$ cat config.mk
export PLATFORM = asap7
export DESIGN_NAME = finite_inv
export DESIGN_NICKNAME = d
export VERILOG_FILES = /design/src/rtl/finite_inv.sv
export SDC_FILE = /design/constraint.sdc
export NUM_CORES = 1
export LEC_CHECK = 0
export BUFFER_PORTS_ARGS = -buffer_cell BUFx4_ASAP7_75t_R
export CAP_MARGIN = 25
export CORE_MARGIN = 2
export CORE_UTILIZATION = 45
export CORNER = WC
export DETAILED_ROUTE_END_ITERATION = 10
export HOLD_SLACK_MARGIN = 6.0
export PLACE_DENSITY = 0.76
export SLEW_MARGIN = 20
export SYNTH_ARGS = -nofsm -noshare
export SYNTH_HDL_FRONTEND = slang
export SYNTH_SLANG_ARGS = --single-unit
$ cat constraint.sdc
# times in ps, capacitances in fF
create_clock -name clk -period 290 [get_ports clk]
set_input_delay 29 -clock clk [delete_from_list [all_inputs] [get_ports clk]]
set_output_delay 29 -clock clk [all_outputs]
set_load 0.5 [all_outputs]
$ cat src/rtl/finite_inv.sv
// finite_inv: inverse of the mod-MODULUS incrementer with an optional stream checker.
// Define FINITE_INV_CHECK_EN to build the sequence checker and wrap counter.
module finite_inv #(
  parameter int MODULUS = 100,
  parameter int W       = 7
) (
  input  logic           clk,
  input  logic           rst,
  input  logic [W:0]     __in0,
  output logic [2*W+1:0] __out0
);

  localparam logic [2*W:0] MOD_W = (2*W+1)'(MODULUS);
  localparam logic [2*W:0] ONE_W = (2*W+1)'(1);

  logic         in_valid;
  logic [W-1:0] in_value;
  logic [2*W:0] in_wide;
  logic [2*W:0] pred_sum;
  logic [W-1:0] pred_next;

  logic         out_valid;
  logic [W-1:0] pred;
  logic         seq_err;
  logic [W-1:0] wrap_cnt;

  assign in_valid  = __in0[W];
  assign in_value  = __in0[W-1:0];
  assign in_wide   = {{(W+1){1'b0}}, in_value};
  // Wide sum keeps illegal inputs (>= MODULUS) from overflowing before the reduction.
  assign pred_sum  = in_wide + MOD_W - ONE_W;
  assign pred_next = W'(pred_sum % MOD_W);

  always_ff @(posedge clk or posedge rst) begin
    if (rst) begin
      out_valid <= 1'b0;
      pred      <= '0;
    end else begin
      out_valid <= in_valid;
      if (in_valid) pred <= pred_next;
    end
  end

`ifdef FINITE_INV_CHECK_EN
  // state | meaning
  // IDLE  | no previous sample held since reset
  // TRACK | prev holds the last valid sample
  localparam logic [0:0] IDLE  = 1'b0;
  localparam logic [0:0] TRACK = 1'b1;

  logic [0:0]   tag;
  logic [W-1:0] prev;
  logic [2*W:0] expected;
  logic         illegal;
  logic         mismatch;
  logic         wrap_hit;

  assign expected = ({{(W+1){1'b0}}, prev} + ONE_W) % MOD_W;
  assign illegal  = (in_wide >= MOD_W);
  assign mismatch = (in_wide != expected);
  assign wrap_hit = (prev == W'(MODULUS - 1)) && (in_value == '0);

  always_ff @(posedge clk or posedge rst) begin
    if (rst) begin
      tag      <= IDLE;
      prev     <= '0;
      seq_err  <= 1'b0;
      wrap_cnt <= '0;
    end else if (in_valid) begin
      prev <= in_value;
      if (tag == IDLE) begin
        tag <= TRACK;
        if (illegal) seq_err <= 1'b1;
      end else begin
        if (mismatch || illegal) seq_err <= 1'b1;
        if (wrap_hit) wrap_cnt <= wrap_cnt + 1'b1;
      end
    end
  end
`else
  assign seq_err  = 1'b0;
  assign wrap_cnt = '0;
`endif

  assign __out0 = {out_valid, seq_err, wrap_cnt, pred};

endmodule

$ cat asap7_excerpts/config.mk
# From asap7/config.mk (excerpt)
# A value set with ?= is a default, which the design's own settings replace.
export DONT_USE_CELLS          = *x1p*_ASAP7* *xp*_ASAP7*
export DONT_USE_CELLS          += SDF* ICG*
export PLACE_DENSITY ?= 0.60
export MIN_ROUTING_LAYER       ?= M2
export MIN_CLK_ROUTING_LAYER   ?= M4
export MAX_ROUTING_LAYER       ?= M7
$ cat asap7_excerpts/tech.lef
# From asap7/lef/asap7_tech_1x_201209.lef (excerpt)
LAYER M2
  TYPE ROUTING ;
  DIRECTION HORIZONTAL ;
  WIDTH 0.018 ;
  PITCH 0.045 0.036 ;
END M2
LAYER M3
  TYPE ROUTING ;
  DIRECTION VERTICAL ;
  PITCH 0.036 ;
  WIDTH 0.018 ;
END M3
LAYER M4
  TYPE ROUTING ;
  DIRECTION HORIZONTAL ;
  PITCH 0.048 ;
  WIDTH 0.024 ;
END M4
LAYER M5
  TYPE ROUTING ;
  DIRECTION VERTICAL ;
  PITCH 0.048 ;
  WIDTH 0.024 ;
END M5
LAYER M6
  TYPE ROUTING ;
  DIRECTION HORIZONTAL ;
  PITCH 0.064 ;
  WIDTH 0.032 ;
END M6
LAYER M7
  TYPE ROUTING ;
  DIRECTION VERTICAL ;
  PITCH 0.064 ;
  WIDTH 0.032 ;
  TYPE ROUTING ;
  DIRECTION VERTICAL ;
END M7
# From asap7/lef/asap7sc7p5t_28_R_1x_220121a.lef (excerpt)
SITE asap7sc7p5t
  CLASS CORE ;
  SIZE 0.054 BY 0.270 ;
END asap7sc7p5t
$ cat asap7_excerpts/setRC.tcl
# From asap7/setRC.tcl (excerpt)
# Resistance in kohm and capacitance in fF, per um of wire. Final timing uses extracted values instead.
set_layer_rc -layer M2 -resistance 4.62311E-02 -capacitance 1.84542E-01
set_layer_rc -layer M3 -resistance 3.63251E-02 -capacitance 1.53955E-01
set_layer_rc -layer M4 -resistance 2.03083E-02 -capacitance 1.89434E-01
set_layer_rc -layer M5 -resistance 1.93005E-02 -capacitance 1.71593E-01
set_layer_rc -layer M6 -resistance 1.18619E-02 -capacitance 1.76146E-01
set_layer_rc -layer M7 -resistance 1.25311E-02 -capacitance 1.47030E-01
set_wire_rc -signal -resistance 3.23151E-02 -capacitance 1.73323E-01
set_wire_rc -clock -resistance 5.13971E-02 -capacitance 1.44549E-01
$ cat asap7_excerpts/cells.lib
/* Excerpt of the cell library that the flow read, with its values unchanged. It holds, for a
   selection of cell families, the type with the most total area after synthesis (run 1). It also
   covers part of the worst setup path after layout (run 1). Delay tables are given for some arcs of
   that path. Of an arc's conditions, only those that set its delay on the path are kept. Units and
   nominal conditions, the same in each file, are given once. Everything else is left out. */
/* asap7/lib/NLDM/asap7sc7p5t_INVBUF_RVT_SS_nldm_220122.lib.gz */
library (asap7sc7p5t_INVBUF_RVT_SS_nldm_211120) {
  delay_model : table_lookup;
  capacitive_load_unit (1,ff);
  leakage_power_unit : "1pW";
  time_unit : "1ps";
  voltage_unit : "1V";
  nom_temperature : 100;
  nom_voltage : 0.63;
  operating_conditions (PVT_0P63V_100C) {
    process : 1;
    temperature : 100;
    voltage : 0.63;
  }
  lu_table_template (delay_template_7x7_x1) {
    variable_1 : input_net_transition;
    variable_2 : total_output_net_capacitance;
  }
  cell (BUFx2_ASAP7_75t_R) {
    area : 0.0729;
    leakage_power () {
      value : 1885.9;
    }
    pin (Y) {
      direction : output;
      function : "A";
      max_capacitance : 92.16;
    }
    pin (A) {
      direction : input;
      capacitance : 0.5065;
    }
  }
  cell (BUFx4_ASAP7_75t_R) {
    area : 0.10206;
    pin (Y) {
      direction : output;
      function : "A";
      max_capacitance : 184.32;
      timing () {
        related_pin : "A";
        timing_sense : positive_unate;
        timing_type : combinational;
        cell_fall (delay_template_7x7_x1) {
          index_1 ("5, 10, 20, 40, 80, 160, 320");
          index_2 ("2.88, 5.76, 11.52, 23.04, 46.08, 92.16, 184.32");
          values ( \
            "39.754, 45.3062, 54.242, 69.6961, 98.4042, 154.572, 266.457", \
            "41.3493, 46.899, 55.8737, 71.2988, 99.9874, 156.179, 268.107", \
            "44.8485, 50.4083, 59.4001, 74.8202, 103.532, 159.745, 271.653", \
            "52.3152, 57.8161, 66.8055, 82.2616, 110.973, 167.198, 279.097", \
            "66.2139, 71.813, 80.8017, 96.1431, 124.639, 180.904, 293.059", \
            "86.3026, 92.5362, 102.195, 118.1, 146.905, 202.523, 314.259", \
            "112.779, 119.771, 130.383, 147.168, 176.588, 232.386, 343.491" \
          );
        }
      }
    }
    pin (A) {
      direction : input;
      capacitance : 0.511385;
    }
  }
  cell (INVx1_ASAP7_75t_R) {
    area : 0.04374;
    leakage_power () {
      value : 707.158;
    }
    pin (Y) {
      direction : output;
      function : "!A";
      max_capacitance : 46.08;
    }
    pin (A) {
      direction : input;
      capacitance : 0.578766;
    }
  }
}
/* asap7/lib/NLDM/asap7sc7p5t_OA_RVT_SS_nldm_211120.lib.gz */
library (asap7sc7p5t_OA_RVT_SS_nldm_211120) {
  lu_table_template (delay_template_7x7_x1) {
    variable_1 : input_net_transition;
    variable_2 : total_output_net_capacitance;
  }
  cell (OA21x2_ASAP7_75t_R) {
    area : 0.10206;
    leakage_power () {
      value : 2495.68;
    }
    pin (Y) {
      direction : output;
      function : "(A1 * B) + (A2 * B)";
      max_capacitance : 92.16;
      timing () {
        related_pin : "B";
        timing_sense : positive_unate;
        timing_type : combinational;
        when : "(A1 * !A2)";
        cell_fall (delay_template_7x7_x1) {
          index_1 ("5, 10, 20, 40, 80, 160, 320");
          index_2 ("1.44, 2.88, 5.76, 11.52, 23.04, 46.08, 92.16");
          values ( \
            "24.9467, 29.4352, 37.1554, 51.5044, 79.5731, 135.442, 246.97", \
            "26.643, 31.1295, 38.8608, 53.213, 81.2857, 137.155, 248.69", \
            "30.3804, 34.8714, 42.6134, 56.975, 85.0518, 140.928, 252.465", \
            "37.3183, 41.8519, 49.6834, 63.9772, 92.1073, 147.991, 259.507", \
            "47.5286, 52.336, 60.3197, 74.8555, 102.922, 158.789, 270.358", \
            "60.8769, 66.2162, 74.7021, 89.465, 117.649, 173.489, 284.991", \
            "77.9815, 84.0129, 93.2655, 108.562, 136.915, 192.841, 304.463" \
          );
        }
      }
    }
    pin (A1) {
      direction : input;
      capacitance : 0.513005;
    }
    pin (A2) {
      direction : input;
      capacitance : 0.542924;
    }
    pin (B) {
      direction : input;
      capacitance : 0.531608;
    }
  }
}
/* asap7/lib/NLDM/asap7sc7p5t_SEQ_RVT_SS_nldm_220123.lib */
library (asap7sc7p5t_SEQ_RVT_SS_nldm_220123) {
  cell (DFFASRHQNx1_ASAP7_75t_R) {
    area : 0.37908;
    leakage_power () {
      value : 4004.39;
    }
    pin (QN) {
      direction : output;
      function : "IQN";
      max_capacitance : 46.08;
    }
    pin (CLK) {
      direction : input;
      capacitance : 0.433982;
    }
    pin (D) {
      direction : input;
      capacitance : 0.527811;
    }
    pin (RESETN) {
      direction : input;
      capacitance : 0.704025;
    }
    pin (SETN) {
      direction : input;
      capacitance : 1.02641;
    }
    ff (IQN,IQNN) {
      clear : "!SETN";
      clocked_on : "CLK";
      next_state : "!D";
      preset : "!RESETN";
    }
  }
}
/* asap7/lib/NLDM/asap7sc7p5t_SIMPLE_RVT_SS_nldm_211120.lib.gz */
library (asap7sc7p5t_SIMPLE_RVT_SS_nldm_211120) {
  lu_table_template (delay_template_7x7_x1) {
    variable_1 : input_net_transition;
    variable_2 : total_output_net_capacitance;
  }
  cell (NAND2x1_ASAP7_75t_R) {
    area : 0.08748;
    leakage_power () {
      value : 1019.9;
    }
    pin (Y) {
      direction : output;
      function : "(!A) + (!B)";
      max_capacitance : 46.08;
    }
    pin (A) {
      direction : input;
      capacitance : 0.924899;
    }
    pin (B) {
      direction : input;
      capacitance : 0.924444;
    }
  }
  cell (OR4x1_ASAP7_75t_R) {
    area : 0.10206;
    pin (Y) {
      direction : output;
      function : "(A) + (B) + (C) + (D)";
      max_capacitance : 46.08;
      timing () {
        related_pin : "B";
        timing_sense : positive_unate;
        timing_type : combinational;
        cell_fall (delay_template_7x7_x1) {
          index_1 ("5, 10, 20, 40, 80, 160, 320");
          index_2 ("0.72, 1.44, 2.88, 5.76, 11.52, 23.04, 46.08");
          values ( \
            "53.5933, 59.8954, 70.001, 86.7188, 116.28, 172.637, 284.142", \
            "54.46, 60.7786, 70.8689, 87.5914, 117.189, 173.514, 285.011", \
            "56.2461, 62.5703, 72.6589, 89.3761, 118.943, 175.312, 286.807", \
            "60.2463, 66.5584, 76.6712, 93.4106, 122.963, 179.326, 290.829", \
            "68.0551, 74.5163, 84.7357, 101.497, 131.176, 187.468, 298.966", \
            "79.5323, 86.1476, 96.8014, 114.194, 144.554, 201.183, 312.567", \
            "98.5122, 105.698, 116.668, 134.674, 165.344, 222.549, 334.694" \
          );
        }
      }
    }
    pin (A) {
      direction : input;
      capacitance : 0.553988;
    }
    pin (B) {
      direction : input;
      capacitance : 0.50988;
    }
    pin (C) {
      direction : input;
      capacitance : 0.505853;
    }
    pin (D) {
      direction : input;
      capacitance : 0.524946;
    }
  }
}
### Yosys cells after proc, flatten, opt, wreduce, memory -nomap -nowiden

Cells that the tools add are included.

* flip-flop bits (word level): 8
* latch bits: 0
* memory bits (writable): 0
* memory bits (read-only): 0
* memories kept: 0

* $add $sub $neg: 2
* $mul: 0
* div/mod/pow operators: 1
* magnitude comparators: 0
* eq/ne operators: 0
* shifts and indexed selects: 0
* muxes and demuxes: 0
* bitwise logic cells: 0
* reduce and logical (&&, ||, !) cells: 0

Operators by type and width (count)
* 15-bit by 7-bit remainder unit with 15-bit output, second input constant: 1
* 8-bit by 1-bit subtractor with 9-bit output, second input constant: 1
* 7-bit by 7-bit adder with 8-bit output, second input constant: 1

### Longest topological paths before layout

Gate-level depths: netlist (run 1).

* word-level depth: 3
* mapped depth: 6
* depth with buffers taken out: 5

### Least setup slack after synthesis (run 1)

Ideal clock, no wire load.

* kind: input to register
* start point: in __in0[2]
* end point: reg pred[3]
* library setup time: 34.5 ps
* data arrival time: 278.3 ps
* path slack: -22.8 ps
* stages on the path: 6
* cells stage by stage: BUFx6f > OR3x1 > OR4x1 > OA211x2 > XNOR2x1 > OA21x2

* cells in the longest elaborated chain, start to end: 3

RTL lines
* start, declared: RTL line 9 `input logic [W:0] __in0,`
* 7-bit by 7-bit adder with 8-bit output: RTL line 31 `assign pred_sum = in_wide + MOD_W - ONE_W;`
* 8-bit by 1-bit subtractor with 9-bit output: RTL line 31
* 15-bit by 7-bit remainder unit with 15-bit output: RTL line 32 `assign pred_next = W'(pred_sum % MOD_W);`
* end signal, assigned: RTL line 40 `if (in_valid) pred <= pred_next;`
* end, declared: RTL line 23 `logic [W-1:0] pred;`

No other way between the ends.
A chain may end at the register's enable or synchronous reset.

### Final worst setup path (run 1)

* start point: in __in0[1]
* end point: reg pred[2]

Same word-level chain as after synthesis.

### Cells and area after synthesis (run 1), for the excerpt's cell types

Instances and area
* DFFASRHQNx1: count 8, area 3.033 um^2
* BUFx2: count 9, area 0.656 um^2
* INVx1: count 12, area 0.525 um^2
* NAND2x1: count 6, area 0.525 um^2
* OA21x2: count 5, area 0.510 um^2
* OR4x1: count 2, area 0.204 um^2
* types not in the excerpt (20): count 41, area 4.403 um^2
* total: count 83, area 9.856 um^2

### Worst setup path after layout (run 1), arc by arc

With extracted wires. A load is pins plus wire; the timer also models wire resistance, so a delay can differ from the table's value at that load.

* kind: input to register
* input arrival: 29.0 ps

Arcs
* BUFx4: timing arc A -> Y, edge in and out fall -> fall, input wire delay 0.1 ps, input slew 0.2 ps, output load 1.92 fF, arc delay 36.3 ps
* OR3x1: timing arc C -> Y, edge in and out fall -> fall, input wire delay 0.2 ps, input slew 17.9 ps, output load 1.33 fF, arc delay 50.5 ps
* OR4x1: timing arc B -> Y, edge in and out fall -> fall, input wire delay 0.1 ps, input slew 25.0 ps, output load 0.88 fF, arc delay 58.6 ps
* OA211x2: timing arc C -> Y, edge in and out fall -> fall, input wire delay 0.0 ps, input slew 23.7 ps, output load 2.13 fF, arc delay 64.6 ps
* OR3x1: timing arc B -> Y, edge in and out fall -> fall, input wire delay 0.1 ps, input slew 27.9 ps, output load 0.76 fF, arc delay 47.6 ps
* OA21x2: timing arc B -> Y, edge in and out fall -> fall, input wire delay 0.1 ps, input slew 20.1 ps, output load 0.60 fF, arc delay 27.8 ps

* data arrival time: 315.1 ps
* required time: 334.5 ps
* path slack: 19.4 ps

==> run metrics, run 1 <==
Crit. End Element=flop; CTS Hold Buffers Added=1; die width=8.68 µm; ratio of cells with drive above 1 in the final layout=44.7%; Worst Reg-to-Reg Cells=2; ant diodes=0; pwr dens=5410 mW/mm²; Worst R2R End=pred[3]; crit-path leading delay family=simple AND/OR/NAND/NOR gates; GP Congestion=0.510; area post-placement=13.3 µm²; count leader, synth=INVx1; Finished Layout Cells=155; post_cts resized=0; setup bufs post-CTS=0; worst-margin pin slew=97.4 ps; Synth area leader=DFFASRHQNx1; post-synthesis compound-gate area fraction=19.8%; Yosys Warn Count=1; # Max-Cap Violations=0; Int Pwr=0.0521 mW; Final Util=68.7%; NetSw=0.0215 mW; per-cell routed wire length=1.30 µm; leakage=130 nW; period utilization=93.3%; Final Skew=0 ps; Max transition margin=69.6%; Mean Syn Cell Area=0.119 µm²; critical path arrival=315 ps; placed cells=150; main flop type after synthesis=DFFASRHQNx1; first-pass GRT wire length=336 µm; gr ovfl total=0; cts bufs inserted=3; status=complete, no violations; input/output buffers=17; WHS Endpoint=out_valid; fraction of synthesized cell area in xor and xnor cells=6.66%; H-tree depth=1; hpwl dp=182 µm; GRT Overall Usage=3.42%; row cnt=16; # clock sinks=8; vias in the first global route=769; Sw Ratio=29.2%; Post-Syn Area=9.86 µm²; Crit path top cell by count=OR3x1; CTS tree=done; 1st-pass router iterations=2; total power draw=0.0737 mW; Max Buffers Root-to-Sink=2; CP max stage delay=65 ps; clock power share=21.2%; register bit total from synthesis=8; synth unique cells=26; area added between synthesis and finish=38.2%; Starting DRT DRC Count=22; Gate power share=42.3%; hold path start=__in0[7]; Max Clk Rate=3.70 GHz; Crit Path Max Fanout=3; top cells by count, synth=INVx1 (12), BUFx2 (9), DFFASRHQNx1 (8), NAND2x1 (6); VDD IR max=2080 µV; startpoint types=primary input; critical path type=primary input to flop; part of the power in registers=36.5%; Root Buffer=BUFx2; drt via density=5.16; Hold Path Class=primary input to flop; synthesized-area fraction occupied by adder cells=0%; final slew viol count=0; number of standard cells after synthesis=83; Final Cell Area=13.6 µm²; clock-pin slew on the worst setup and hold paths=21 ps; simple-gate share of the synthesized area=25.4%; # IOs=26; Hold Fails Final Rpt=0; DRC violations left=0; reg2reg setup slack=107 ps; # setup viols final=0; hold path cells=2; Initial Util=49.7%; Skew-Pair Late Insertion Delay=53 ps; Synth top area share=30.8%; setup TNS=0 ps; Post-Route WL=202 µm; Placeable Area=19.8 µm²; final antenna-violating net count=0; largest family of logic cells by synthesized area=simple AND/OR/NAND/NOR gates; RSZ-0062 raised after global routing=no; r2r startpoint=pred[3]; CP required=335 ps; CP max-delay cell=OA211x2; die height=8.68 µm; CP Cell Sequence=BUFx4, OR3x1, OR4x1, OA211x2, OR3x1, OA21x2; largest net degree at the start of global routing=11; CP Buf/Inv Count=1; via count=800; die area=75.3 µm²; clock period minus final worst setup slack=271 ps; async set-reset flop share out of synthesis=100%; Final Net Count=135; register area share after synthesis=30.8%; top post-synthesis cells by area=DFFASRHQNx1 (31%), BUFx2 (6.7%), INVx1 (5.3%)
final cells by class:
| type | count | area (µm²) |
|---|---|---|
| fillers | 116 | 6.21 |
| multi-input cells | 49 | 5.12 |
| repair buffers | 35 | 3.09 |
| flip-flops and latches | 8 | 3.03 |
| well taps | 32 | 0.933 |
| tie cells | 16 | 0.700 |
| inverters | 12 | 0.525 |
| clock buffers | 3 | 0.219 |
worst max-delay path by stage:
stage,slack [ps],start,to,cells past startpoint
floorplan,-17,__in0[2],pred[3],6
global placement,-32,__in0[0],pred[2],6
detailed placement,-37,__in0[0],pred[2],6
CTS,21,__in0[0],pred[2],6
global route,17,__in0[0],pred[3],6
finish,19,__in0[1],pred[2],6
worst reg2reg max path, stage delays in order, from the launching register on:
cell and delay (ps):
DFFASRHQNx1 97, NAND2x1 23, OA21x2 35
cell families after synthesis:
family,after synthesis
AND/OR/NAND/NOR,27
other,2
flip-flops,8
buffers and inverters,24
AO/OA/AOI/OAI,18
XOR/XNOR,4
stage by stage:
stage | setup slack [ps] | hold slack, ps
after floorplan | -16.7 | 10.1
after global placement | -32.3 | 59.1
after detailed placement | -37.0 | 59.5
after CTS | 21.0 | 6.37
after global routing | 16.8 | 22.4
final | 19.4 | 25.1
flip-flops by register name, indices dropped and copies added, names as in the netlist:
signal	cells
out_valid	1
pred	7
placed cells by master (no fill, tap or decap), drive strengths merged:
| master | netlist | layout |
|---|---|---|
| BUF | 12 | 38 |
| OAI21 | 1 | 1 |
| XNOR2 | 4 | 4 |
| OR4 | 2 | 2 |
| INV | 12 | 12 |
| OR2 | 4 | 4 |
| DFFASRHQN | 8 | 8 |
| AO221 | 2 | 2 |
| AOI21 | 2 | 2 |
| TIEHI | 1 | 8 |
| AND2 | 1 | 1 |
| OA211 | 3 | 3 |
| AND3 | 3 | 3 |
| NOR2 | 5 | 5 |
| AND5 | 1 | 1 |
| OR5 | 1 | 1 |
| OR3 | 2 | 2 |
| OA21 | 5 | 5 |
| AND4 | 2 | 2 |
| TIELO | 1 | 8 |
| NAND2 | 6 | 6 |
| AO21 | 5 | 5 |
layer usage:
| metal | wire (µm) | part of all wire [%] | GRT usage [%] |
|---|---|---|---|
| M7 | 0 | 0 | 0 |
| M6 | 0 | 0 | 0 |
| M5 | 17 | 8.4 | 2.91 |
| M4 | 20 | 9.9 | 1.22 |
| M3 | 97 | 48 | 6.43 |
| M2 | 67 | 33 | 6.32 |
power groups by stage:
stage	logic (mW)	registers, mW	clock network, mW
2_1_floorplan	0.0203	0.0271	0
3_3_place_gp	0.0307	0.0273	0
3_5_place_dp	0.0311	0.0274	0
4_1_cts	0.0313	0.0270	0.0160
5_1_grt	0.0331	0.0271	0.0172
6_report	0.0312	0.0269	0.0156
No activity file was read; power rests on OpenSTA's default activity.
==> run 2, diff against run 1 <==
Settings changed: CORE_UTILIZATION 45 to 50, PLACE_DENSITY 0.76 to 0.79.
Clock period 290 ps to 260 ps, I/O delays scaled along.
==> run metrics, run 2 (synthesized netlist as in run 1, its figures left out) <==
status=complete, no violations; most common cell after layout, fill and taps aside=BUFx2; die width=8.44 µm; Hold Fails Final Rpt=0; Max transition margin=70.1%; CP max stage delay=62 ps; Final Util=77.5%; critical path type=primary input to flop; Int Pwr=0.0583 mW; Max Clk Rate=3.95 GHz; worst-margin pin slew=95.8 ps; ratio of cells with drive above 1 in the final layout=46.0%; NetSw=0.0242 mW; Largest Register=pred; CP Buf/Inv Count=1; final worst hold slack=19.8 ps; Final Skew=0 ps; Crit Path Max Fanout=4; VDD IR max=2050 µV; clock-pin slew on the worst setup and hold paths=21 ps; period utilization=97.4%; Initial Util=55.6%; Crit path top cell by count=OR3x1; Worst Reg-to-Reg Cells=2; drt via density=5.12; Worst R2R End=pred[3]; Gate power share=42.5%; DRC violations left=0; CP required=306 ps; critical path arrival=299 ps; Crit. End Element=flop; CP Cell Sequence=BUFx4f, OR3x1, OR4x1, OA211x2, OR3x1, OA21x2; die height=8.44 µm; reg2reg setup slack=77 ps; # IOs=26; hpwl dp=174 µm; input/output buffers=17; Starting DRT DRC Count=23; Hold Path Class=primary input to flop; ant diodes=0; Sw Ratio=29.2%; clock period minus final worst setup slack=253 ps; per-cell routed wire length=1.24 µm; pwr dens=6020 mW/mm²; startpoint types=primary input; Crit path depth=6; # setup viols final=0; max FFs per register=7; largest net degree at the start of global routing=9; # clock sinks=8; RSZ-0062 raised after global routing=no; part of the power in registers=36.3%; 1st-pass router iterations=3; leakage=132 nW; row cnt=15; final antenna-violating net count=0; Root Buffer=BUFx2; hold path cells=2; vias in the first global route=732; first-pass GRT wire length=310 µm; most frequent cells in the layout=BUFx2 (19), BUFx4 (14), INVx1 (12); Post-Route WL=191 µm; via count=789; GP Congestion=0.502; # Max-Cap Violations=0; Skew-Pair Late Insertion Delay=52 ps; final slew viol count=0; cts bufs inserted=3; CTS tree=done; crit-path leading delay family=simple AND/OR/NAND/NOR gates; GRT Overall Usage=3.39%; area added between synthesis and finish=39.4%; H-tree depth=1; gr ovfl total=0; CP max-delay cell=OR4x1; Placeable Area=17.7 µm²; biggest regs=pred: 7 flops, out_valid: 1 flops; clock power share=21.3%; hold path start=__in0[7]; die area=71.2 µm²; r2r startpoint=pred[3]; Max Buffers Root-to-Sink=2; Final Net Count=136; total power draw=0.0826 mW; WHS Endpoint=out_valid
==> run 2: changes by cell type in the layout (fill, tap and decap cells not counted) <==
cell / before / now
NAND2x1: 6 / 5
NAND2x2: 0 / 1
BUFx2: 18 / 19
BUFx4f: 0 / 3
BUFx4: 17 / 14
==> run 2: worst register-to-register path: cells and delay by family, from the launching register on <==
family | cells | stage delay, ps
flip-flops | 1 | 98
AND/OR/NAND/NOR | 1 | 24
AO/OA/AOI/OAI | 1 | 35
==> run 2: what timing repair did <==
| item | CTS | global route |
|---|---|---|
| setup buffers | 0 | 0 |
| setup endpoints to repair | 3 | 0 |
| resized for setup | 3 | 0 |
| hold buffers | 2 | 0 |
| endpoints found under the hold margin | 9 | 0 |
==> run 2: metrics by stage <==
stage	area [µm²]	setup TNS (ps)	setup WS (ps)	std cells
3_3_place_gp	13.3	-275	-60.1	149
5_1_grt	13.7	0	3.72	154
6_report	13.7	0	6.79	154
3_5_place_dp	13.3	-287	-62.4	149
2_1_floorplan	10.6	-95.3	-43.7	97
4_1_cts	13.7	0	8.40	154
==> run 2: power by group through the flow <==
stage	Sequential, mW	Clock, mW	Combinational [mW]
floorplan	0.0303	0	0.0228
global placement	0.0305	0	0.0344
detailed placement	0.0305	0	0.0349
CTS	0.0300	0.0177	0.0354
global route	0.0302	0.0187	0.0373
finish	0.0300	0.0176	0.0351
==> run 2: layer usage <==
| metal | track usage [%] | routed length, µm |
|---|---|---|
| M2 | 6.22 | 67 |
| M3 | 6.55 | 85 |
| M4 | 1.59 | 23 |
| M5 | 2.33 | 14 |
| M6 | 0 | 0 |
| M7 | 0 | 0 |
==> run 2: layout make-up <==
class	count	area (µm²)
repair buffers	36	3.21
inverters	12	0.525
fillers	95	3.98
clock buffers	3	0.219
multi-input cells	49	5.18
tie cells	16	0.700
flip-flops and latches	8	3.03
well taps	30	0.875
==> run 2: worst max path at each step <==
| stage | from | end | slack [ps] |
|---|---|---|---|
| after global routing | __in0[0] | pred[2] | 4 |
| final | __in0[0] | pred[2] | 7 |
| after detailed placement | __in0[1] | pred[2] | -62 |
| after CTS | __in0[0] | pred[2] | 8 |
| after floorplan | __in0[2] | pred[3] | -44 |
| after global placement | __in0[1] | pred[3] | -60 |
==> run 3, diff against run 2 <==
Settings changed: CTS_BUF_LIST set to BUFx4_ASAP7_75t_R BUFx8_ASAP7_75t_R, MAX_ROUTING_LAYER set to M5.
==> run metrics, run 3 (synthesized netlist as in run 1, its figures left out) <==
input/output buffers=17; biggest regs=pred: 7 flops, out_valid: 1 flops; Post-Route WL=204 µm; RSZ-0062 raised after global routing=no; CP max-delay cell=OA211x2; row cnt=15; Hold Fails Final Rpt=0; gr ovfl total=0; setup bufs post-CTS=0; pwr dens=6570 mW/mm²; Root Buffer=BUFx4; Max Buffers Root-to-Sink=2; Placeable Area=17.7 µm²; final slew viol count=0; crit-path leading delay family=simple AND/OR/NAND/NOR gates; GRT Overall Usage=4.90%; clock period minus final worst setup slack=254 ps; area added between synthesis and finish=39.1%; status=complete, no violations; CP required=318 ps; final worst hold slack=7.92 ps; Final Skew=0 ps; die height=8.44 µm; 1st-pass router iterations=2; ratio of cells with drive above 1 in the final layout=45.5%; # Max-Cap Violations=0; DRC violations left=0; Final Util=77.4%; Crit path top cell by count=OR3x1; Max transition margin=69.5%; most frequent cells in the layout=BUFx4 (20), BUFx2 (15), INVx1 (12); leakage=132 nW; reg2reg setup slack=72 ps; largest net degree at the start of global routing=9; Initial Util=55.6%; max FFs per register=7; Worst R2R End=pred[3]; die area=71.2 µm²; critical path type=primary input to flop; post_cts resized=0; Worst Reg-to-Reg Cells=2; Worst Setup SP=__in0[1]; per-cell routed wire length=1.33 µm; critical path arrival=312 ps; WHS Endpoint=out_valid; startpoint types=primary input; Skew-Pair Late Insertion Delay=65 ps; Starting DRT DRC Count=7; Largest Register=pred; hpwl dp=186 µm; CP max stage delay=64 ps; CP Cell Sequence=BUFx4, OR3x1, OR4x1, OA211x2, OR3x1, OA21x2; Hold Path Class=primary input to flop; Crit. End Element=flop; first-pass GRT wire length=334 µm; Final Net Count=135; # IOs=26; Crit Path Max Fanout=4; period utilization=97.6%; CP Buf/Inv Count=1; GP Congestion=0.540; worst-margin pin slew=97.5 ps; most common cell after layout, fill and taps aside=BUFx4; vias in the first global route=754; final antenna-violating net count=0; clock-pin slew on the worst setup and hold paths=18 ps; hold path start=__in0[7]; H-tree depth=1; # setup viols final=0; drt via density=5.08; die width=8.44 µm; VDD IR max=2390 µV; cts bufs inserted=3; CTS tree=done; ant diodes=0; Max Clk Rate=3.94 GHz; hold path cells=2; via count=777; r2r startpoint=pred[3]; # clock sinks=8
[run 3: metal layers]
| metal | routed length, µm | up-vias | global-route usage [%] |
|---|---|---|---|
| M3 | 96 | 33 | 7.48 |
| M7 | 0 | - | - |
| M2 | 73 | 401 | 6.98 |
| M1 | - | 330 | - |
| M5 | 18 | 0 | 2.81 |
| M4 | 17 | 13 | 1.12 |
| M6 | 0 | 0 | - |
[run 3: what timing repair did]
action,CTS,global route
hold buffers,2,0
endpoints found under the setup margin,0,0
endpoints found under the hold margin,9,0
[run 3: worst max path at each step]
stage	endpoint	slack, ps	cells after the start
6_report	pred[2]	6	6
5_1_grt	pred[3]	2	6
4_1_cts	pred[2]	8	6
3_5_place_dp	pred[2]	-62	6
3_3_place_gp	pred[3]	-60	6
2_1_floorplan	pred[3]	-44	6
[run 3: cell type report]
class | count | area [µm²]
Clock buffer | 3 | 0.306
Timing Repair Buffer | 35 | 3.09
Inverter | 12 | 0.525
Tap cell | 30 | 0.875
Fill cell | 106 | 4.01
Tie cell | 16 | 0.700
Multi-Input combinational cell | 49 | 5.18
Sequential cell | 8 | 3.03
[run 3: through the flow]
stage	std cells	TNS, ps	setup slack (ps)	area [µm²]	power (mW)
2_1_floorplan	97	-95.3	-43.7	10.6	0.0530
3_3_place_gp	148	-274	-59.9	13.3	0.0647
3_5_place_dp	148	-286	-61.7	13.3	0.0655
4_1_cts	153	0	7.52	13.7	0.0904
5_1_grt	153	0	2.37	13.7	0.0935
6_report	153	0	6.19	13.7	0.0901
[run 3: power by group]
group	total, mW	switching, mW	internal [mW]
clock network	0.0249	0.00874	0.0161
logic	0.0351	0.0143	0.0207
registers	0.0302	0.00181	0.0283
total	0.0901	0.0248	0.0651
